## config.mk

```make
export PLATFORM = ihp-sg13g2
export DESIGN_NAME = forward_arbiter
export DESIGN_NICKNAME = d
export VERILOG_FILES = /design/src/rtl/xbar_pkg.sv /design/src/rtl/forward_arbiter_rr_index_picker.sv /design/src/rtl/forward_arbiter.sv
export SDC_FILE = /design/constraint.sdc
export NUM_CORES = 1
export LEC_CHECK = 0
export BUFFER_PORTS_ARGS = -buffer_cell sg13g2_buf_2
export CORE_AREA = 18 18 81 84
export CTS_CLUSTER_SIZE = 7
export DETAILED_ROUTE_END_ITERATION = 10
export DIE_AREA = 0 0 99 102
export GPL_TIMING_DRIVEN = 0
export HOLD_SLACK_MARGIN = 0.1
export PLACE_DENSITY = 0.32
export SLEW_MARGIN = 20
export SYNTH_ARGS = -nofsm -noshare
export SYNTH_HDL_FRONTEND = slang
export SYNTH_SLANG_ARGS = --single-unit
```

## constraint.sdc

```tcl
create_clock -name ACLK -period 1.55 [get_ports ACLK]
set_input_delay 0.0775 -clock ACLK [delete_from_list [all_inputs] [get_ports ACLK]]
set_output_delay 0.0775 -clock ACLK [all_outputs]
set_load 0.02 [all_outputs]
```

## src/rtl/xbar_pkg.sv

```systemverilog
// ----------------------------------------------------------------------------
// xbar_pkg
// Shared crossbar definitions. It holds the forward-arbiter state encoding and
// a small index-width helper. The helper keeps one-entry vectors at a legal
// width of at least 1.
// ----------------------------------------------------------------------------
package xbar_pkg;

    // Forward arbiter states. IDLE looks for a requester. BURST owns the
    // slave until the last beat of the burst is accepted.
    typedef enum logic [0:0] {
        FA_IDLE  = 1'b0,
        FA_BURST = 1'b1
    } fwd_arb_state_e;

    // Width of an index into an n-entry vector. Never smaller than 1.
    function automatic int idx_width(input int n);
        return (n > 1) ? $clog2(n) : 1;
    endfunction

endpackage

```

## src/rtl/forward_arbiter_rr_index_picker.sv

```systemverilog
// ----------------------------------------------------------------------------
// rr_index_picker
// Combinational round-robin search. It returns the first set bit of req at or
// after ptr. The search wraps from width-1 back to 0.
//
// Ports:
//   req    in  [width-1:0]  candidate request bits
//   ptr    in  [IW-1:0]     search start position (expected < width)
//   found  out 1            at least one request bit is set
//   index  out [IW-1:0]     winning position (0 when nothing is found)
// ----------------------------------------------------------------------------
module rr_index_picker
    import xbar_pkg::*;
#(
    parameter int width = 2
) (
    input  logic [width-1:0]            req,
    input  logic [idx_width(width)-1:0] ptr,
    output logic                        found,
    output logic [idx_width(width)-1:0] index
);

    localparam int IW = idx_width(width);

    int            cand;
    logic [IW-1:0] cand_idx;

    // Walk the offsets from ptr upward and keep the first hit. The wrap uses
    // an explicit compare and subtract, so a width that is not a power of
    // two never lands on a position that does not exist.
    always_comb begin
        found    = 1'b0;
        index    = '0;
        cand     = 0;
        cand_idx = '0;
        for (int off = 0; off < width; off++) begin
            cand = int'(ptr) + off;
            if (cand >= width) begin
                cand = cand - width;
            end
            cand_idx = IW'(cand);
            if (!found && req[cand_idx]) begin
                found = 1'b1;
                index = cand_idx;
            end
        end
    end

endmodule

```

## src/rtl/forward_arbiter.sv

```systemverilog
// ----------------------------------------------------------------------------
// forward_arbiter
// Per-slave arbiter for the forward (master-to-slave) path. It watches the head
// of every master request FIFO and picks a master whose head targets this
// slave. It keeps that grant for the whole burst and then moves the
// round-robin pointer past the winner.
//
// Ports:
//   ACLK                 in   clock
//   ARESETn              in   synchronous active-low reset
//   master_fifo_empty    in   [masters-1:0] per-master request FIFO empty
//   master_slave_dest    in   [SW-1:0] x masters, decoded destination of heads
//   master_last          in   [masters-1:0] head beat is last of its burst
//   slave_ready          in   slave accepts a beat this cycle
//   grant_valid          out  a master holds the burst lock
//   grant_master_number  out  [MW-1:0] granted master (holds value when idle)
//   beat_valid           out  granted FIFO has a head beat present
//   fifo_pop             out  [masters-1:0] one-hot pop to the granted FIFO
// ----------------------------------------------------------------------------
module forward_arbiter
    import xbar_pkg::*;
#(
    parameter int masters           = 2,
    parameter int slaves            = 2,
    parameter int i_am_slave_number = 0
) (
    input  logic                       ACLK,
    input  logic                       ARESETn,
    input  logic [masters-1:0]         master_fifo_empty,
    input  logic [$clog2(slaves)-1:0]  master_slave_dest [0:masters-1],
    input  logic [masters-1:0]         master_last,
    input  logic                       slave_ready,
    output logic                       grant_valid,
    output logic [$clog2(masters)-1:0] grant_master_number,
    output logic                       beat_valid,
    output logic [masters-1:0]         fifo_pop
);

    localparam int MW = $clog2(masters);
    localparam int SW = $clog2(slaves);

    fwd_arb_state_e state, state_next;
    logic [MW-1:0]  rr_ptr, rr_ptr_next;
    logic [MW-1:0]  grant_reg, grant_next;
    logic [masters-1:0] req;
    logic           pick_found;
    logic [MW-1:0]  pick_index;

    // A master requests this slave when its FIFO head exists and its decoded
    // destination matches this instance.
    always_comb begin
        req = '0;
        for (int i = 0; i < masters; i++) begin
            req[i] = ~master_fifo_empty[i] &
                     (master_slave_dest[i] == SW'(i_am_slave_number));
        end
    end

    rr_index_picker #(
        .width (masters)
    ) u_picker (
        .req   (req),
        .ptr   (rr_ptr),
        .found (pick_found),
        .index (pick_index)
    );

    // State, pointer and grant registers. Reset returns the arbiter to IDLE
    // with the search starting at master 0.
    always_ff @(posedge ACLK) begin
        if (!ARESETn) begin
            state     <= FA_IDLE;
            rr_ptr    <= '0;
            grant_reg <= '0;
        end else begin
            state     <= state_next;
            rr_ptr    <= rr_ptr_next;
            grant_reg <= grant_next;
        end
    end

    // Next-state and output logic. The grant depends only on registered state,
    // so a fresh request cannot reach fifo_pop in the same cycle. All outputs
    // are forced quiet while reset is held. A pop at that point would drop a
    // beat that the reset arbiter no longer tracks.
    always_comb begin
        state_next  = state;
        rr_ptr_next = rr_ptr;
        grant_next  = grant_reg;
        grant_valid = 1'b0;
        beat_valid  = 1'b0;
        fifo_pop    = '0;

        if (ARESETn) begin
            case (state)
                FA_IDLE: begin
                    if (pick_found) begin
                        grant_next = pick_index;
                        state_next = FA_BURST;
                    end
                end

                FA_BURST: begin
                    // The grant stays locked for the burst. An empty head only
                    // stalls the burst. A changed destination on the head is
                    // ignored.
                    grant_valid = 1'b1;
                    beat_valid  = ~master_fifo_empty[grant_reg];
                    if (beat_valid && slave_ready) begin
                        fifo_pop[grant_reg] = 1'b1;
                        if (master_last[grant_reg]) begin
                            state_next  = FA_IDLE;
                            rr_ptr_next = (grant_reg == MW'(masters - 1)) ?
                                          '0 : grant_reg + 1'b1;
                        end
                    end
                end

                default: begin
                    state_next = FA_IDLE;
                end
            endcase
        end
    end

    assign grant_master_number = grant_reg;

endmodule

```

==> results.md, run 1 <==
- Cell Rows: 17
- Tapcell count: 0
- First-pass GRT wire length: 1.60 mm
- DR iter-0 viols: 24
- Initial antenna violation count: 0
- CTS max path bufs: 2
- YS warnings: 1
- CP cell instances: nand2b_1 > and4_1 > and3_1 > buf_2
- CORE AREA: 0.00401 mm²
- Die X-Extent: 99 µm
- WL Metal4: 0 µm
- Drt first pass iters: 2
- Post-layout util: 13.8%
- Register area share after synthesis: 38.0%
- Worst path max stage delay: 0.26 ns
- Distinct cells, synth: 15
- RePlAce Congestion: 0.444
- Startpoint Class: flip-flop
- Mapped Cells: 28
- Clock latency on the worst-skew pair: 0.13 ns
- Setup Buffers After CTS: 0
- PortBufs: 13
- Largest net degree at the start of global routing: 9
- Hold WC Path Type: primary input to flip-flop
- Worst Skew: 0.000435 ns
- Syn Area/Cell: 13.8 µm²
- FF-to-FF path depth: 3
- Crit path to: fifo_pop[1]
- CP required: 1.47 ns
- Ant diodes: 0
- CTS Root Cell: buf_2
- DR vias/cell: 4.74
- Worst relative slew slack: 94.2%
- Setup crit end kind: primary output
- CTS tree: built
- PostCTS Resize Cnt: 0
- CTS sink count: 3
- Routed WL: 997 µm
- Finished Layout Cells: 47
- Worst path buffer plus inverter count: 1
- Wl on Metal2: 549 µm
- I/O Pins: 14
- Worst r2r src: grant_master_number$_SDFFE_PN0P_
- Slowest-stage cell, CP: dfrbpq_1
- Vias: 223
- Grt ovf: 0
- Layout Nets: 57
- Vias in the first global route: 237
- Max-fanout violation count: 0
- WP depth: 4
- Maximum vdd ir drop: 946 µV
- # H-tree levels: 1
- Clock transition at path regs: 0.03 ns
- Chip Height: 102 µm
- Leak pwr: 0.214 µW
- WHS: 0.161 ns
- PwrDens: 373 mW/mm²
- Setup TNS: 0 ns
- Max Cap Viol: 0
- Synth Cell Area: 386 µm²
- Final Max Tran Viols: 0
- DP HPWL: 889 µm
- Inst Count DP: 43
- CP Class: flip-flop to primary output
- Fraction of layout cells with a size suffix above 1: 34.0%
- Metal3 WL: 448 µm
- Critical-path maximum fanout: 8
- Num CTS Buffers: 3
- Final period utilization: 63.4%
- R2r setup slk: 0.69 ns
- Slew @ Worst Pin: 0.145 ns
- Area grow syn2layout: 42.7%
- ANT nets after route: 0
- Seq cells post-synth: 3
- Drt drc: 0
- RSZ-0062 raised after global routing: no
- Hold buffers post-CTS: 0
- Arrival @ worst endpoint: 0.91 ns
- Endpoints failing hold: 0
- Largest delay share family, worst path: simple AND/OR/NAND/NOR gates
- Full die area: 0.0101 mm²
- CP Launch Point: grant_master_number$_SDFFE_PN0P_
- GRT Resource Usage Total: 1.60%
- Initial Util: 9.64%
- Period minus WS final: 0.983 ns
- # setup viols final: 0
- Status: finished, final reports clean
- Reg-to-reg endpoint: rr_ptr$_SDFFE_PN0P_
- Max frequency: 1020 MHz
- Avg WL per Cell: 21.2 µm
cells in the final DEF, fill, tap and decap left out:
cell type / netlist / routed
tiehi: 1 / 3
or2_1: 1 / 1
and4_1: 2 / 2
and2_1: 2 / 2
and3_1: 1 / 1
nor3_1: 3 / 3
dfrbpq_1: 3 / 3
mux2_1: 2 / 2
nor2_1: 3 / 3
o21ai_1: 2 / 2
nor4_1: 1 / 1
nand2_1: 2 / 2
inv_1: 3 / 4
nand2b_1: 1 / 1
buf_2: 0 / 16
a21oi_1: 1 / 1
how the worst min path moves through the flow:
stage            start                          endpoint  slack (ns)  depth (start not counted)
2_1_floorplan  ARESETn  grant_master_number$_SDFFE_PN0P_        0.18                          2
3_3_place_gp   ARESETn  grant_master_number$_SDFFE_PN0P_        0.30                          3
3_5_place_dp   ARESETn  grant_master_number$_SDFFE_PN0P_        0.30                          3
4_1_cts        ARESETn  grant_master_number$_SDFFE_PN0P_        0.16                          3
5_1_grt        ARESETn                  state$_SDFF_PN0_        0.16                          3
6_report       ARESETn  grant_master_number$_SDFFE_PN0P_        0.16                          3
metal layers:
metal / track usage (%) / vias to the layer above / share of wire, %
Metal1: - / 133 / -
Metal2: 4.00 / 90 / 55
Metal3: 2.53 / 0 / 45
Metal4: 0 / 0 / 0
Metal5: 0 / - / 0
flip-flops by register name, summed over array words and instances, names as in the netlist:
| name | cells |
|---|---|
| rr_ptr | 1 |
| state | 1 |
| grant_master_number | 1 |
cells in the mapped netlist, drive strengths merged:
cell / n / area [µm²]
and2: 2 / 18.1
and4: 2 / 29.0
and3: 1 / 12.7
nand2b: 1 / 9.07
nor4: 1 / 10.9
nor3: 3 / 27.2
nor2: 3 / 21.8
dfrbpq: 3 / 147
o21ai: 2 / 18.1
nand2: 2 / 14.5
tiehi: 1 / 7.26
mux2: 2 / 36.3
inv: 3 / 16.3
a21oi: 1 / 9.07
or2: 1 / 9.07
metrics by stage:
stage	area [µm²]	setup WS [ns]	total power, µW
after floorplan	401	0.661	129
after global placement	519	0.666	145
after detailed placement	519	0.689	145
after CTS	552	0.549	209
after global routing	552	0.483	222
final	552	0.567	206
cell families after synthesis:
kind of cell	count (synthesis)	share of synthesized area, %
simple gates	16	39.4
compound gates	3	7.04
flops	3	38.0
buf+inv	3	4.23
mux	2	9.39
other cells	1	1.88
worst register-to-register path, delay by kind of cell (launching register included):
kind	cells	stage delay [ns]
flops	1	0.24
mux	2	0.33
simple gates	1	0.18
report_power, final:
part | internal, µW | switching (µW) | total (µW)
logic | 14.7 | 14.4 | 29.1
clock network | 39.6 | 22.7 | 62.5
registers | 110 | 3.98 | 114
total | 165 | 41.1 | 206
area by class of cell:
type                    count  area [µm²]
repair buffers             13         118
fillers                   317        3460
multi-input cells          21         216
flip-flops and latches      3         147
tie cells                   3        21.8
clock buffers               3        27.2
inverters                   3        16.3
clock inverters             1        5.44
(Power assumes the default switching activity.)
==> inputs of run 2 (changes only) <==
--- a/config.mk
+++ b/config.mk
@@ -5,6 +5,7 @@
 export SDC_FILE = /design/constraint.sdc
 export NUM_CORES = 1
 export LEC_CHECK = 0
+export ABC_AREA = 1
 export BUFFER_PORTS_ARGS = -buffer_cell sg13g2_buf_2
 export CORE_AREA = 18 18 81 84
 export CTS_CLUSTER_SIZE = 7
@@ -12,7 +13,7 @@
 export DIE_AREA = 0 0 99 102
 export GPL_TIMING_DRIVEN = 0
 export HOLD_SLACK_MARGIN = 0.1
-export PLACE_DENSITY = 0.32
+export PLACE_DENSITY = 0.34
 export SLEW_MARGIN = 20
 export SYNTH_ARGS = -nofsm -noshare
 export SYNTH_HDL_FRONTEND = slang
==> constraint.sdc (replaced) <==
create_clock -name ACLK -period 0.9 [get_ports ACLK]
set_input_delay 0.045 -clock ACLK [delete_from_list [all_inputs] [get_ports ACLK]]
set_output_delay 0.045 -clock ACLK [all_outputs]
set_load 0.02 [all_outputs]
==> results.md, run 2 <==
- Status: finished, final reports clean (unchanged)
- Worst Skew: 0.00248 ns (was 0.000435 ns)
- FF-to-FF path depth: 6 (was 3)
- Largest net degree at the start of global routing: 6 (was 9)
- Drt first pass iters: 2 (unchanged)
- # H-tree levels: 1 (unchanged)
- Reg-to-reg endpoint: rr_ptr$_SDFFE_PN0P_ (unchanged)
- Worst path buffer plus inverter count: 2 (was 1)
- Avg WL per Cell: 18.4 µm (was 21.2 µm)
- PwrDens: 582 mW/mm² (was 373 mW/mm²)
- CP cell instances: nand2_2 > nand2_2 > nor2_2 > inv_2 > nor4_1 > buf_2 (was nand2b_1 > and4_1 > and3_1 > buf_2)
- Yosys top cell by area: dfrbpq_1 (unchanged)
- Synth Cell Area: 432 µm² (was 386 µm²)
- Most frequent cells in the layout: buf_2, inv_1, nand2_1 (was buf_2, inv_1)
- Top layer in use: Metal3 (unchanged)
- Setup ws final: 0.0802 ns (was 0.567 ns)
- CTS max path bufs: 2 (unchanged)
- Max frequency: 1220 MHz
- CORE AREA: 0.00401 mm² (unchanged)
- Startpoint Class: flip-flop (unchanged)
- Metal3 WL: 402 µm (was 448 µm)
- DR vias/cell: 4.22 (was 4.74)
- CP required: 0.85 ns (was 1.47 ns)
- Crit path to: fifo_pop[1] (unchanged)
- Cell Rows: 17 (unchanged)
- Period minus WS final: 0.820 ns
- Initial antenna violation count: 0 (unchanged)
- Arrival @ worst endpoint: 0.77 ns (was 0.91 ns)
- Setup TNS: 0 ns (unchanged)
- Inst Count DP: 51 (was 43)
- Area grow syn2layout: 49.6% (was 42.7%)
- I/O Pins: 14 (unchanged)
- Setup crit end kind: primary output (unchanged)
- Final period utilization: 91.1%
- Chip Height: 102 µm (unchanged)
- Slew @ Worst Pin: 0.128 ns (was 0.145 ns)
- Worst path max stage delay: 0.20 ns (was 0.26 ns)
- WL Metal4: 0 µm (unchanged)
- Worst path most repeated cell: nand2_2
- RSZ-0062 raised after global routing: no (unchanged)
- Ys flop type: dfrbpq_1 (unchanged)
- Clock latency on the worst-skew pair: 0.14 ns (was 0.13 ns)
- Dominant cells by area after synthesis: dfrbpq_1, inv_1, nand2_2 (was dfrbpq_1, mux2_1, and4_1)
- Vias: 245 (was 223)
- CTS sink count: 3 (unchanged)
- Wl on Metal2: 663 µm (was 549 µm)
- Layout Nets: 68 (was 57)
- Die X-Extent: 99 µm (unchanged)
- GRT Resource Usage Total: 1.68% (was 1.60%)
- Commonest non-fill, non-tap cell in the layout: buf_2 (unchanged)
- Hold WC Path Type: primary input to flip-flop (unchanged)
- Full die area: 0.0101 mm² (unchanged)
- # setup viols final: 0 (unchanged)
- Seq cells post-synth: 3 (unchanged)
- Most frequent cell after synthesis: inv_1
- Layout fillers: 320 (was 317)
- Mux share of post-synthesis cell area: 0% (was 9.39%)
- Maximum vdd ir drop: 3580 µV (was 946 µV)
- Mapped Cells: 36 (was 28)
- Endpoints failing hold: 0 (unchanged)
- Synth cell count leaders: inv_1, nand2_1 (was dfrbpq_1, inv_1, nor2_1, nor3_1)
- Slowest-stage cell, CP: dfrbpq_2 (was dfrbpq_1)
- Vias in the first global route: 265 (was 237)
- Largest delay share family, worst path: simple AND/OR/NAND/NOR gates (unchanged)
- Tot Pwr: 376 µW (was 206 µW)
- Largest family of logic cells by synthesized area: simple AND/OR/NAND/NOR gates (unchanged)
- Leak pwr: 0.208 µW (was 0.214 µW)
- CP Launch Point: grant_master_number$_SDFFE_PN0P_ (unchanged)
- Worst relative slew slack: 94.9% (was 94.2%)
- CTS Root Cell: buf_2 (unchanged)
- Register area share after synthesis: 34.0% (was 38.0%)
- Drt drc: 0 (unchanged)
- First-pass GRT wire length: 1.66 mm (was 1.60 mm)
- Final Max Tran Viols: 0 (unchanged)
- Finished Layout Cells: 58 (was 47)
- Simple-gate area share of the yosys netlist: 46.6% (was 39.4%)
- Xor/xnor share of the synthesized area: 0% (unchanged)
- PortBufs: 13 (unchanged)
- YS warnings: 1 (unchanged)
- Critical-path maximum fanout: 4 (was 8)
- WP depth: 6 (was 4)
- Routed WL: 1.07 mm (was 997 µm)
- Top-area cell type share of the netlist area: 34.0% (was 38.0%)
- Fraction of layout cells with a size suffix above 1: 50.0% (was 34.0%)
- Clock transition at path regs: 0.03 ns (about the same)
- CP Class: flip-flop to primary output (unchanged)
- Num CTS Buffers: 3 (unchanged)
- Worst slack, placed: 0.0543 ns (was 0.689 ns)
- R2r setup slk: 0.11 ns (was 0.69 ns)
- Initial Util: 10.8% (was 9.64%)
- Ant diodes: 0 (unchanged)
- Max Cap Viol: 0 (unchanged)
- Syn Area/Cell: 12.0 µm² (was 13.8 µm²)
- Tapcell count: 0 (unchanged)
- Compound-cell area share of the yosys netlist: 8.40% (was 7.04%)
- ANT nets after route: 0 (unchanged)
- DR iter-0 viols: 5 (was 24)
- RePlAce Congestion: 0.444 (about the same)
- CTS tree: built (unchanged)
- Distinct cells, synth: 17 (was 15)
- Worst r2r src: grant_master_number$_SDFFE_PN0P_ (unchanged)
- DP HPWL: 897 µm (was 889 µm)
- Grt ovf: 0 (unchanged)
- Max-fanout violation count: 0 (unchanged)
-- run 2: cell types whose count changed after synthesis, moves of 2 or more --
cell,previous run,this run
and2_1,2,0
and4_1,2,0
inv_1,3,6
mux2_1,2,0
nand2_1,2,4
nand2_2,0,3
nor2_2,0,2
nor3_1,3,1
-- run 2: logic make-up after synthesis --
| family | after synthesis |
|---|---|
| other | 1 |
| DFF | 3 |
| AOI/OAI and AO/OA | 4 |
| and+or+nand+nor | 21 |
| buffers and inverters | 7 |
-- run 2: worst min path at each step --
stage                              start                                to  cells past startpoint
floorplan                        ARESETn                  state$_SDFF_PN0_                      2
global placement                 ARESETn                  state$_SDFF_PN0_                      3
detailed placement               ARESETn                  state$_SDFF_PN0_                      3
CTS                              ARESETn  grant_master_number$_SDFFE_PN0P_                      3
global route                     ARESETn  grant_master_number$_SDFFE_PN0P_                      3
finish              master_slave_dest[0]  grant_master_number$_SDFFE_PN0P_                      4
-- run 2: metrics by stage --
step,utilization [%],hold slack [ns],area [µm²]
6_report,16.1,0.138,646
5_1_grt,16.1,0.162,646
4_1_cts,15.6,0.137,624
3_5_place_dp,14.1,0.235,564
3_3_place_gp,14.1,0.236,564
2_1_floorplan,-,0.132,446
-- run 2: final cells by class --
class | instances | area [µm²] | area share (%)
Clock buffer | 3 | 27.2 | 4.21
Clock inverter | 1 | 5.44 | 0.843
Inverter | 7 | 41.7 | 6.46
Multi-Input combinational cell | 25 | 249 | 38.5
Sequential cell | 3 | 151 | 23.3
Tie cell | 3 | 21.8 | 3.37
Timing Repair Buffer | 16 | 151 | 23.3
-- run 2: tightest hold or removal path, delay by kind of cell --
family          cells  cell delay, ns
buf+inv             1            0.06
simple gates        1            0.03
compound gates      2            0.10
-- run 2: repair_timing --
| item | in CTS | in global routing |
|---|---|---|
| hold buffers | 1 | 0 |
| gates resized for setup | 2 | 3 |
| endpoints found under the hold margin | 2 | 0 |
| setup buffers | 1 | 1 |
| cloned | 0 | 0 |
| endpoints found under the setup margin | 3 | 3 |
| pin swaps | 0 | 1 |
-- run 2: power breakdown --
group          switching (µW)  internal (µW)
Combinational            35.5           32.6
Sequential               5.11            192
Clock                    42.7           68.2
Total                    83.3            293
-- run 2: routing by layer --
layer | vias up | GRT usage [%]
Metal5 | - | 0
Metal4 | 0 | 0
Metal3 | 0 | 2.30
Metal2 | 91 | 4.65
Metal1 | 154 | -
==> inputs of run 3 (changes only) <==
--- a/config.mk
+++ b/config.mk
@@ -13,7 +13,7 @@
 export DIE_AREA = 0 0 99 102
 export GPL_TIMING_DRIVEN = 0
 export HOLD_SLACK_MARGIN = 0.1
-export PLACE_DENSITY = 0.34
+export PLACE_DENSITY_LB_ADDON = 0.05
 export SLEW_MARGIN = 20
 export SYNTH_ARGS = -nofsm -noshare
 export SYNTH_HDL_FRONTEND = slang
==> constraint.sdc (replaced) <==
create_clock -name ACLK -period 0.9 [get_ports ACLK]
set_input_delay 0.045 -clock ACLK [delete_from_list [all_inputs] [get_ports ACLK]]
set_output_delay 0.045 -clock ACLK [all_outputs]
set_load 0.1 [all_outputs]
==> results.md, run 3 (synthesis gave the netlist of run 2 again) <==
- Status: finished, final reports clean (unchanged)
- Full die area: 0.0101 mm² (unchanged)
- Initial antenna violation count: 0 (unchanged)
- Routed WL: 1.14 mm (was 1.07 mm)
- GRT Resource Usage Total: 1.88% (was 1.68%)
- Drt first pass iters: 2 (unchanged)
- Maximum vdd ir drop: 2240 µV (was 3580 µV)
- Leak pwr: 0.206 µW (was 0.208 µW)
- Area grow syn2layout: 70.6% (was 49.6%)
- CTS max path bufs: 2 (unchanged)
- # setup viols final: 0 (unchanged)
- Die X-Extent: 99 µm (unchanged)
- Fraction of layout cells with a size suffix above 1: 51.6% (was 50.0%)
- Period minus WS final: 0.891 ns (was 0.820 ns)
- Layout Nets: 72 (was 68)
- CTS Root Cell: buf_2 (unchanged)
- CP required: 0.85 ns (about the same)
- PortBufs: 13 (unchanged)
- First-pass GRT wire length: 1.90 mm (was 1.66 mm)
- # H-tree levels: 1 (unchanged)
- Arrival @ worst endpoint: 0.85 ns (was 0.77 ns)
- Critical-path maximum fanout: 4 (unchanged)
- Multi-input gate area: 267 µm² (was 249 µm²)
- Top layer in use: Metal3 (unchanged)
- Grt ovf: 0 (unchanged)
- Endpoints failing hold: 0 (unchanged)
- Tot Pwr: 411 µW (was 376 µW)
- ANT nets after route: 0 (unchanged)
- Vias: 270 (was 245)
- Clock transition at path regs: 0.03 ns (about the same)
- CORE AREA: 0.00401 mm² (unchanged)
- CTS tree: built (unchanged)
- Worst slack, placed: 0.00627 ns (was 0.0543 ns)
- Ant diodes: 0 (unchanged)
- Hold WC Path Type: primary input to flip-flop (unchanged)
- Layout fillers: 306 (was 320)
- WL Metal4: 0 µm (unchanged)
- Setup crit end kind: primary output (unchanged)
- Avg WL per Cell: 18.3 µm (was 18.4 µm)
- PwrDens: 558 mW/mm² (was 582 mW/mm²)
- Worst relative slew slack: 91.4% (was 94.9%)
- DP HPWL: 955 µm (was 897 µm)
- CP Class: flip-flop to primary output (unchanged)
- Final period utilization: 99.0% (was 91.1%)
- Most frequent cells in the layout: buf_2, inv_1, buf_1 (was buf_2, inv_1, nand2_1)
- Vias in the first global route: 314 (was 265)
- Chip Height: 102 µm (unchanged)
- RSZ-0062 raised after global routing: yes (was no)
- Final Max Tran Viols: 0 (unchanged)
- Largest net degree at the start of global routing: 6 (unchanged)
- Num CTS Buffers: 3 (unchanged)
- Max-fanout violation count: 0 (unchanged)
- Startpoint Class: flip-flop (unchanged)
- Setup ws final: 0.00889 ns (was 0.0802 ns)
- Tapcell count: 0 (unchanged)
- Max Cap Viol: 0 (unchanged)
- CTS sink count: 3 (unchanged)
- DR iter-0 viols: 13 (was 5)
- Max frequency: 1120 MHz (was 1220 MHz)
- Slew @ Worst Pin: 0.215 ns (was 0.128 ns)
- Commonest non-fill, non-tap cell in the layout: buf_2 (unchanged)
- Wl on Metal2: 641 µm (was 663 µm)
- Initial Util: 10.8% (unchanged)
- Drt drc: 0 (unchanged)
- Metal3 WL: 494 µm (was 402 µm)
- Worst Skew: 0.00154 ns (was 0.00248 ns)
- Sequential Area: 151 µm² (unchanged)
- I/O Pins: 14 (unchanged)
- RePlAce Congestion: 0.443 (was 0.444)
- DR vias/cell: 4.35 (was 4.22)
- Clock latency on the worst-skew pair: 0.13 ns (was 0.14 ns)
- Cell Rows: 17 (unchanged)
[run 3: worst max-delay path: stages, from the launching register on]
cell      delay [ns]
dfrbpq_2        0.20
nand2_2         0.04
nand2_2         0.04
nor2_2          0.07
inv_2           0.05
nor4_2          0.17
buf_8           0.15
[run 3: final timing paths]
check	start	end	slack (ns)	cells after the start
worst max-delay path	grant_master_number$_SDFFE_PN0P_	fifo_pop[0]	0.009	6
worst min-delay path	master_slave_dest[0]	grant_master_number$_SDFFE_PN0P_	0.15	4
worst max register to register	grant_master_number$_SDFFE_PN0P_	rr_ptr$_SDFFE_PN0P_	0.08	6
worst min register to register	state$_SDFF_PN0_	state$_SDFF_PN0_	0.37	2
[run 3: per-layer routing]
layer | vias to the layer above | global-route usage (%)
Metal5 | - | 0
Metal4 | 0 | 0
Metal3 | 0 | 3.16
Metal2 | 108 | 4.47
Metal1 | 162 | -
[run 3: through the flow]
step                      utilization (%)  cell area, µm²  TNS [ns]  cells  hold slack [ns]
after detailed placement             14.8             593         0     51            0.234
final                                18.4             737         0     62            0.149
after global placement               14.8             593         0     51            0.236
after floorplan                         -             475     -1.11     38            0.132
after CTS                            17.3             695   -0.0105     58            0.149
after global routing                 18.4             737    -0.179     62            0.180
[run 3: final cells by class]
cell class / instances / area share [%]
Clock inverter: 1 / 0.739
Multi-Input combinational cell: 25 / 36.2
Tie cell: 3 / 2.96
Timing Repair Buffer: 20 / 30.3
Clock buffer: 3 / 3.69
Sequential cell: 3 / 20.4
Inverter: 7 / 5.67
[run 3: what timing repair did]
| item | 4_1_cts | 5_1_grt |
|---|---|---|
| setup buffers | 2 | 4 |
| resized for setup | 6 | 2 |
| endpoints found under the setup margin | 3 | 4 |
| endpoints found under the hold margin | 2 | 0 |
| hold buffers | 1 | 0 |
| pin swaps | 1 | 2 |
[run 3: report_power, final]
group	total, µW	switching, µW	internal (µW)
Clock	109	40.8	68.2
Sequential	197	5.49	192
Combinational	104	63.1	41.2
Total	411	109	301
